File: src/rtl/vga_timing_engine.sv
`default_nettype none
// ============================================================================
// Module   : vga_timing_engine
// Purpose  : Pixel divider, fetch-stage raster counters and a FETCH_LAT-tick
//            display pipeline. Optional macro: VGA_TEST_PATTERN_EN.
// Revision : 1.0  initial release
// ============================================================================
module vga_timing_engine #(
  parameter int H_ACTIVE  = 800,
  parameter int H_FP      = 40,
  parameter int H_SYNC    = 128,
  parameter int H_BP      = 88,
  parameter int V_ACTIVE  = 600,
  parameter int V_FP      = 1,
  parameter int V_SYNC    = 4,
  parameter int V_BP      = 23,
  parameter int H_POL     = 1,
  parameter int V_POL     = 1,
  parameter int PIX_DIV   = 1,
  parameter int FETCH_LAT = 1,
  parameter int CBITS     = 4,
  parameter int CNT_W     = 11
) (
  input  logic               clk,
  input  logic               reset,
`ifdef VGA_TEST_PATTERN_EN
  input  logic               pattern_sel,
`endif
  input  logic [3*CBITS-1:0] pix_data,
  output logic [CNT_W-1:0]   fetch_x,
  output logic [CNT_W-1:0]   fetch_y,
  output logic               fetch_valid,
  output logic               pix_tick,
  output logic               line_start,
  output logic               frame_start,
  output logic               hsync,
  output logic               vsync,
  output logic               de,
  output logic [CBITS-1:0]   r,
  output logic [CBITS-1:0]   g,
  output logic [CBITS-1:0]   b
);

  localparam int C_H_TOTAL = H_ACTIVE + H_FP + H_SYNC + H_BP;
  localparam int C_V_TOTAL = V_ACTIVE + V_FP + V_SYNC + V_BP;
  localparam int C_DIV_W   = (PIX_DIV > 1) ? $clog2(PIX_DIV) : 1;

  localparam logic [C_DIV_W-1:0] C_DIV_LAST = C_DIV_W'(PIX_DIV - 1);
  localparam logic [CNT_W-1:0]   C_X_LAST   = CNT_W'(C_H_TOTAL - 1);
  localparam logic [CNT_W-1:0]   C_Y_LAST   = CNT_W'(C_V_TOTAL - 1);
  localparam logic [CNT_W-1:0]   C_X_ACT    = CNT_W'(H_ACTIVE);
  localparam logic [CNT_W-1:0]   C_Y_ACT    = CNT_W'(V_ACTIVE);
  localparam logic [CNT_W-1:0]   C_HS_BEG   = CNT_W'(H_ACTIVE + H_FP);
  localparam logic [CNT_W-1:0]   C_HS_END   = CNT_W'(H_ACTIVE + H_FP + H_SYNC);
  localparam logic [CNT_W-1:0]   C_VS_BEG   = CNT_W'(V_ACTIVE + V_FP);
  localparam logic [CNT_W-1:0]   C_VS_END   = CNT_W'(V_ACTIVE + V_FP + V_SYNC);
  localparam logic               C_HS_ON    = (H_POL != 0);
  localparam logic               C_VS_ON    = (V_POL != 0);

  logic [C_DIV_W-1:0] r_div;
  logic               w_tick;
  logic               w_x_last;
  logic               w_y_last;
  logic               w_hs_f;
  logic               w_vs_f;
  logic               w_last_v;
  logic               w_last_hs;
  logic               w_last_vs;
  logic [3*CBITS-1:0] w_rgb;
`ifdef VGA_TEST_PATTERN_EN
  logic [CNT_W-1:0]   w_last_x;
`endif

  // Gated by reset so no tick is ever seen while the engine is held
  assign w_tick   = reset && (r_div == C_DIV_LAST);
  assign pix_tick = w_tick;

  always_ff @(posedge clk) begin
    if (!reset)      r_div <= '0;
    else if (w_tick) r_div <= '0;
    else             r_div <= r_div + 1'b1;
  end

  assign w_x_last = (fetch_x == C_X_LAST);
  assign w_y_last = (fetch_y == C_Y_LAST);

  always_ff @(posedge clk) begin
    if (!reset) begin
      fetch_x <= '0;
      fetch_y <= '0;
    end else if (w_tick) begin
      if (w_x_last) begin
        fetch_x <= '0;
        fetch_y <= w_y_last ? '0 : fetch_y + 1'b1;
      end else begin
        fetch_x <= fetch_x + 1'b1;
      end
    end
  end

  assign fetch_valid = (fetch_x < C_X_ACT) && (fetch_y < C_Y_ACT);
  assign w_hs_f      = (fetch_x >= C_HS_BEG) && (fetch_x < C_HS_END);
  assign w_vs_f      = (fetch_y >= C_VS_BEG) && (fetch_y < C_VS_END);
  assign line_start  = w_tick && w_x_last;
  assign frame_start = w_tick && w_x_last && w_y_last;

  // The output registers are the final pipeline stage, so only FETCH_LAT-1
  // intermediate stages sit between the counters and them.
  generate
    if (FETCH_LAT == 1) begin : g_lat1
      assign w_last_v  = fetch_valid;
      assign w_last_hs = w_hs_f;
      assign w_last_vs = w_vs_f;
`ifdef VGA_TEST_PATTERN_EN
      assign w_last_x  = fetch_x;
`endif
    end else begin : g_pipe
      logic [FETCH_LAT-2:0] r_v;
      logic [FETCH_LAT-2:0] r_hs;
      logic [FETCH_LAT-2:0] r_vs;
`ifdef VGA_TEST_PATTERN_EN
      logic [CNT_W-1:0]     r_x [FETCH_LAT-1];
`endif
      always_ff @(posedge clk) begin
        if (!reset) begin
          r_v  <= '0;
          r_hs <= '0;
          r_vs <= '0;
`ifdef VGA_TEST_PATTERN_EN
          for (int i = 0; i < FETCH_LAT - 1; i++) r_x[i] <= '0;
`endif
        end else if (w_tick) begin
          r_v[0]  <= fetch_valid;
          r_hs[0] <= w_hs_f;
          r_vs[0] <= w_vs_f;
`ifdef VGA_TEST_PATTERN_EN
          r_x[0]  <= fetch_x;
`endif
          for (int i = 1; i < FETCH_LAT - 1; i++) begin
            r_v[i]  <= r_v[i-1];
            r_hs[i] <= r_hs[i-1];
            r_vs[i] <= r_vs[i-1];
`ifdef VGA_TEST_PATTERN_EN
            r_x[i]  <= r_x[i-1];
`endif
          end
        end
      end
      assign w_last_v  = r_v[FETCH_LAT-2];
      assign w_last_hs = r_hs[FETCH_LAT-2];
      assign w_last_vs = r_vs[FETCH_LAT-2];
`ifdef VGA_TEST_PATTERN_EN
      assign w_last_x  = r_x[FETCH_LAT-2];
`endif
    end
  endgenerate

`ifdef VGA_TEST_PATTERN_EN
  localparam int C_BAR_W = (H_ACTIVE / 8 > 0) ? H_ACTIVE / 8 : 1;

  logic [CNT_W-1:0] w_bar;
  logic [2:0]       w_idx;

  // Columns past the eighth full bar fold into the last (black) bar
  assign w_bar = w_last_x / CNT_W'(C_BAR_W);
  assign w_idx = (w_bar > CNT_W'(7)) ? 3'd0 : (3'd7 - w_bar[2:0]);

  always_comb begin
    w_rgb = '0;
    if (w_last_v) begin
      if (pattern_sel) w_rgb = {{CBITS{w_idx[0]}}, {CBITS{w_idx[1]}}, {CBITS{w_idx[2]}}};
      else             w_rgb = pix_data;
    end
  end
`else
  assign w_rgb = w_last_v ? pix_data : '0;
`endif

  always_ff @(posedge clk) begin
    if (!reset) begin
      de    <= 1'b0;
      hsync <= ~C_HS_ON;
      vsync <= ~C_VS_ON;
      r     <= '0;
      g     <= '0;
      b     <= '0;
    end else if (w_tick) begin
      de    <= w_last_v;
      hsync <= w_last_hs ? C_HS_ON : ~C_HS_ON;
      vsync <= w_last_vs ? C_VS_ON : ~C_VS_ON;
      r     <= w_rgb[CBITS-1:0];
      g     <= w_rgb[2*CBITS-1:CBITS];
      b     <= w_rgb[3*CBITS-1:2*CBITS];
    end
  end

endmodule
`default_nettype wire

File: config.mk
export PLATFORM = ihp-sg13g2
export DESIGN_NAME = vga_timing_engine
export DESIGN_NICKNAME = d
export VERILOG_FILES = /design/src/rtl/vga_timing_engine.sv
export SDC_FILE = /design/constraint.sdc
export NUM_CORES = 1
export LEC_CHECK = 0
export BUFFER_PORTS_ARGS = -buffer_cell sg13g2_buf_4
export CORE_UTILIZATION = 48
export CTS_BUF_LIST = sg13g2_buf_16
export DETAILED_ROUTE_END_ITERATION = 12
export PLACE_DENSITY = 0.78
export SLEW_MARGIN = 20
export SYNTH_ARGS = -nofsm -noshare
export SYNTH_HDL_FRONTEND = slang
export SYNTH_SLANG_ARGS = --single-unit
File: constraint.sdc
create_clock -name clk -period 1.2 [get_ports clk]
set_input_delay 0.12 -clock clk [delete_from_list [all_inputs] [get_ports clk]]
set_output_delay 0.12 -clock clk [all_outputs]
set_load 0.03 [all_outputs]
==> results.md, run 1 <==
- The flow ran to the end, but the final reports show violations.
- The final reports fail on setup timing.
- The clock root buffer master is sg13g2_buf_16.
- The number of nets in the layout is 352.
- The wire-length estimate of the detail-placed layout is 5370 um.
- The achievable clock frequency is 0.798 GHz.
- The tap cell instance count is 0.
- Across all layers, the routed design uses 1744 vias.
- The number of clock sinks is 38.
- The vertical extent of the die is 121 um.
- For this run, the number of Yosys warnings is 1.
- The number of max-fanout violations in the final report is 0.
- Counting the buffers created by CTS gives 9.
- Setup violations remaining at the end of the flow were counted as 2.
- In this run the worst path has a maximum fanout of 2.
- CTS built an H-tree with a depth of 3.
- Data on the critical path arrives at its endpoint at 1.13 ns.
- From left edge to right edge, the die measures 121 um.
- The worst setup margin is -0.0534 ns.
- The pin count of the biggest net entering global routing is 9.
- After detailed routing, the total wire length is 7370 um.
- The tightest slew margin relative to the limit is 92.5%.
- The transition time at the pin with the least slew margin is 0.188 ns.
- The number of violations reported at the end of detailed-routing iteration 0 is 55.
- The core outline area is 0.00707 mm^2.
- The die footprint is 0.0145 mm^2.
- The tightest hold path in the finished design has a slack of 0.130 ns.
- For this configuration, the core starts out at a cell density of 49.8%.
- The overflow left after global routing is 0.
- The distinct cell type count of the synthesized netlist is 32.
- The worst setup path is launched from a flop.
- The path class of the tightest hold or removal check is in -> reg.
- Setup repair after global routing could not meet its margin everywhere.
- The register-to-register setup slack is -0.02 ns.
- Dividing the detail-routed wire length by the instance count gives 21.5 um.
- The diode insertion count for antenna repair is 0.
- The fraction of final layout cells sized beyond drive strength 1 is 27.7%.
- The detailed-router iteration count before antenna repair is 4.
- The mean number of vias per cell is 5.08.
- After synthesis the netlist holds a flip-flop and latch count of 38.
- The number of pins with negative max-slew slack in the final report is 0.
- In this run the static leakage power is 158 nW.
- The clock insertion delay at the later pin of the skew report is 0.16 ns.
- The number of placed I/O pins is 55.
- Synthesis handed over a netlist of 209 instances.
- The final weighted congestion in routability-driven placement is 0.475.
- The post-detailed-route count of antenna-violating nets is 0.
- Summing all placed instances gives a cell area of 0.00473 mm^2.
- The first global-routing pass estimated 11200 um of wire.
- The minimum period implied by the final worst setup slack is 1.25 ns.
- The number of global-route vias before repair was 1752.
- The sort of element at the end of the critical path is an output port.
- The sequential share of the synthesized area is 52.9%.
- The longest clock path from root to sink contains 2 buffers.
- The TritonCTS clock tree is built.
- The ratio of total power to cell area is 657 mW/mm^2.
- The number of maximum-capacitance constraint violations is 0.
- For the final database, setup skew stands at 0.00329 ns.
- The critical path start-end classification is reg -> out.
- Data on the critical path is required at its endpoint by 1.08 ns.
- The clock slew seen by the registers of the worst setup and hold paths is 0.02 ns.
- OpenSTA, run right after detailed placement, puts the worst setup slack at 0.0336 ns.
- The total number of placement rows is 22.
- The number of endpoints with negative hold slack in the final report is 0.
- The post-route clock period utilization is 104%.
- The number of cells on the worst hold path is 3.
- The area added between synthesis and finish is 51.0%.
- The number of port buffers is 54.
- The synthesized netlist occupies a cell area of 0.00352 mm^2.
- The per-instance average area after synthesis is 16.8 um^2.
- VDD sags by at most 0.00689 V.
- The global-route usage over all layers is 7.07%.
- The summed area of non-filler cells in the final layout is 0.00531 mm^2.
- The remaining routing DRC violations is 0.
- The initial antenna violation count is 0.
- The worst reg-to-reg path cell count is 6.
- The core utilization of the finished layout is 75.2%.
-- layer usage --
metal	global-route usage [%]	wire length, um
Metal2	19.2	4420
Metal4	0	63
Metal5	0	0
Metal3	10.2	2890
-- path summary, 6_finish.rpt --
| kind | startpoint | endpoint |
|---|---|---|
| max | fetch_x[9] | frame_start |
| min | pix_data[8] | b[0] |
| max reg2reg | fetch_x[9] | fetch_y[8] |
| min reg2reg | de | de |
-- Yosys cell counts, drive strengths merged --
cell	n	share of area (%)
dfrbpq	38	53
nand2	22	4.6
nor2	17	3.5
xnor2	16	6.6
and2	15	3.9
o21ai	14	3.6
inv	13	2.0
nand3	11	2.8
nand4	8	2.5
buf	7	1.7
nor2b	7	1.9
nor4	6	2.2
xor2	6	2.5
nand2b	5	1.3
nor3	5	1.3
and4	3	1.3
nand3b	3	1.1
or4	3	1.2
and3	2	0.72
or2	2	0.57
a21o	1	0.36
a21oi	1	0.26
a22oi	1	0.31
mux2	1	0.52
tiehi	1	0.21
tielo	1	0.21
-- worst max-delay path, stage by stage (launching register included) --
cell	delay [ns]
sg13g2_dfrbpq_2	0.19
sg13g2_nor3_2	0.13
sg13g2_nand4_1	0.18
sg13g2_or2_2	0.19
sg13g2_nor4_2	0.14
sg13g2_buf_4	0.15
-- cell usage in the layout (no fill, tap or decap), drive strengths merged --
cell and n:
nand4 8, and3 2, nor4 6, tielo 1, and2 15, dfrbpq 38
or4 3, and4 3, nor3 5, nand3 11, nand2b 5, or2 2
tiehi 38, a21o 1, a21oi 1, mux2 1, xnor2 16, nor2 17
nand3b 3, a22oi 1, xor2 6, nor2b 7, nand2 22, buf 97
inv 20, o21ai 14
-- cell families (layout without fill, tap and decap cells) --
family / count (synthesis) / in the layout / synth area share [%]
AND/OR/NAND/NOR: 109 / 109 / 28.9
AO/OA/AOI/OAI: 17 / 17 / 4.54
multiplexers: 1 / 1 / 0.516
flip-flops: 38 / 38 / 52.9
buffers and inverters: 20 / 117 / 3.66
other: 2 / 39 / 0.413
XOR/XNOR: 22 / 22 / 9.08
-- through the flow --
step	setup TNS [ns]	power (mW)	std cells
CTS	-0.0316	3.50	335
floorplan	-0.0904	1.86	246
detailed placement	0	1.95	317
finish	-0.0694	3.49	343
global placement	0	1.94	317
global route	-0.552	3.58	343
-- report_power, final --
group          switching [mW]  total (mW)  internal (mW)
combinational          0.0945       0.171         0.0765
clock                   0.447        1.55           1.11
sequential             0.0114        1.77           1.76
total                   0.553        3.49           2.94
-- timing repair --
| item | in CTS | in global routing |
|---|---|---|
| pin swaps | 6 | 7 |
| gates resized for setup | 3 | 8 |
| setup endpoints to repair | 9 | 17 |
| setup buffers | 2 | 8 |
| hold buffers | 0 | 0 |
-- layout make-up --
cell class / count / area (um^2)
clock buffer: 9 / 408
inverter: 13 / 70.8
tie: 39 / 283
fill: 279 / 1750
clock inverter: 7 / 38.1
timing repair buffer: 88 / 1050
sequential: 38 / 1880
multi-input combinational: 149 / 1580
-- flip-flops by register name, indices dropped and copies added, names as in the netlist --
signal and cells:
vsync 1, de 1, fetch_x 11, b 4, r_div 1, r 4, fetch_y 11, g 4
hsync 1
No activity file was read; power rests on OpenSTA's default activity.
==> run 2, diff against run 1 <==
Settings changed: CORE_ASPECT_RATIO set to 0.9.
==> run 2 against run 1 <==
The flow now finishes without violations; power shrank 0.46%; register-to-register slack gained 0.05 ns; hold slack lost 0.0017 ns; die area is essentially flat; critical path depth grew 1; sequential power is essentially flat; sequential share of layout area grew 0.30 points; global-route usage is essentially flat; combinational power is essentially flat.
==> results.md, run 2 (synthesis results as in run 1) <==
- The run finished with clean final reports.
- IR analysis of the VDD net gives a maximum drop of 0.00654 V.
- The total number of placement rows is 21.
- The number of endpoints with negative hold slack in the final report is 0.
- In the final routing, the length of wire on Metal2 measures 3890 um.
- In this run the worst path has a maximum fanout of 4.
- The largest registers in the layout are fetch_x x11, fetch_y x11.
- The first detailed-routing pass ran for 4 iterations.
- Global routing finished with a remaining overflow of 0.
- The number of pins with negative max-slew slack in the final report is 0.
- The remaining routing DRC violations is 0.
- The worst setup path is captured at a flop.
- The floorplan step defined a core boundary enclosing 0.00713 mm^2.
- Using the TritonRoute via totals, the vias-per-cell ratio works out to 5.10.
- The number of max-fanout violations in the final report was 0.
- The minimum period implied by the final worst setup slack is 1.17 ns.
- The transition time at the pin with the least slew margin is 0.173 ns.
- The cell sitting at the root of the clock tree is a sg13g2_buf_16.
- The post-detailed-route count of antenna-violating nets is 0.
- Data on the critical path is required at its endpoint by 1.24 ns.
- After detailed placement, the total cell area comes to 0.00474 mm^2.
- The post-route clock period utilization is 97.5%.
- In the detailed route, the total length drawn on Metal3 is 3140 um.
- 55 I/O pins were placed.
- The horizontal extent of the die is 125 um.
- The global-route usage over all layers is 7.08%.
- Data arrives at the worst endpoint at 1.21 ns.
- The worst reg-to-reg path cell count is 6.
- The highest metal layer with signal wires is Metal4.
- STA classifies the critical path startpoint as a flop.
- TritonCTS built the clock tree.
- The vertical extent of the die is 116 um.
- CTS saw 38 sinks.
- The critical path start-end classification is reg -> reg.
- The die footprint is 0.0146 mm^2.
- Power spread over the standard cell area amounts to 660 mW/mm^2.
- Summing all non-filler instances in the final layout gives an area of 0.00526 mm^2.
- The global-route wire length before repair is 11400 um.
- The tap cell instance count is 0.
- The pin count of the biggest net entering global routing is 9.
- The number of global-route vias before repair is 1810.
- The path class of the tightest hold or removal check is in -> reg.
- Hold timing on the final database bottoms out at a slack of 0.129 ns.
- The number of port buffers is 54.
- The largest clock skew in the final design is 0.00173 ns.
- The number of maximum-capacitance constraint violations is 0.
- The routed design uses 183 um of Metal4 wire.
- The detailed router finished its first iteration with 83 violations.
- Leaving out fill and tap cells, the most frequent cells in the layout are sg13g2_buf_4, sg13g2_tiehi, sg13g2_dfrbpq_1.
- After clock tree synthesis, the clock-pin slew on the worst setup and hold paths is 0.02 ns.
- For this design the static power due to leakage is 155 nW.
- For this block, the routed nets add up to 7210 um of wire.
- The level count of the clock H-tree is 3.
- The total chip power is 3.48 mW.
- The fraction of final layout cells sized beyond drive strength 1 is 26.5%.
- The repair_antennas step left the layout with diodes totalling 0.
- The most common cell after layout, fill and taps aside is sg13g2_buf_4.
- The area added between synthesis and finish is 49.6%.
- The half-perimeter wire length after detailed placement is 5640 um.
- The tightest slew margin relative to the limit is 93.1%.
- The later pin in the worst-skew pair is clocked with a latency of 0.16 ns.
- The wire length per cell is 21.3 um.
- The number of nets in the layout is 348.
- Along the worst hold path, the cell count comes to 3.
- The achievable clock frequency is 0.854 GHz.
- The total number of vias is 1728.
- The congestion estimate from routability-driven global placement came to 0.479.
- The number of buffers on the longest clock path is 2.
- The number of endpoints failing setup at the final stage is 0.
- The initial antenna violation count is 0.
- TritonCTS created 9 clock buffers.
- Setup repair after global routing could not meet its margin everywhere.
- For this configuration, the core starts out at a cell density of 49.4%.
- The number of hold buffers added after CTS was 0.
## run 2: per-stage QoR
| stage | setup TNS, ns | instances | setup WS, ns | utilization, % |
|---|---|---|---|---|
| after detailed placement | 0 | 318 | 0.0323 | 66.5 |
| after CTS | 0 | 336 | 0.00185 | 73.2 |
| after global routing | -0.158 | 339 | -0.0617 | 73.9 |
| after global placement | 0 | 318 | 0.0512 | 66.5 |
| after floorplan | -0.0904 | 246 | -0.0547 | - |
| final | 0 | 339 | 0.0297 | 73.9 |
## run 2: power breakdown
part	internal (mW)	switching, mW	total (mW)
logic	0.0757	0.0932	0.169
clock network	1.10	0.434	1.54
registers	1.76	0.0111	1.77
## run 2: timing repair
item | CTS | global route
setup buffers | 3 | 3
resized for setup | 1 | 5
endpoints found under the hold margin | 0 | 0
pin swaps | 5 | 4
endpoints found under the setup margin | 5 | 16
## run 2: final timing paths
path | startpoint | endpoint | slack (ns)
worst max-delay path | fetch_x[2] | fetch_y[8] | 0.03
worst min-delay path | pix_data[8] | b[0] | 0.13
worst max register to register | fetch_x[2] | fetch_y[8] | 0.03
worst min register to register | r[3] | r[3] | 0.29
## run 2: cell type report
class / instances / area (um^2)
Clock inverter: 7 / 38.1
Clock buffer: 9 / 408
Tie cell: 39 / 283
Multi-Input combinational cell: 149 / 1570
Fill cell: 338 / 1860
Sequential cell: 38 / 1880
Timing Repair Buffer: 84 / 1010
Inverter: 13 / 70.8
## run 2: routing by layer
layer / vias up / global-route usage [%]
Metal3: 38 / 11.2
Metal2: 740 / 17.9
Metal4: 0 / 0
Metal5: - / 0
Metal1: 950 / -
## run 2: worst max-delay path, stage by stage (launching register included)
cell	delay (ns)
sg13g2_dfrbpq_2	0.19
sg13g2_and4_2	0.20
sg13g2_nand3_1	0.09
sg13g2_or2_2	0.16
sg13g2_buf_4	0.09
sg13g2_nor4_2	0.13
sg13g2_mux2_1	0.19
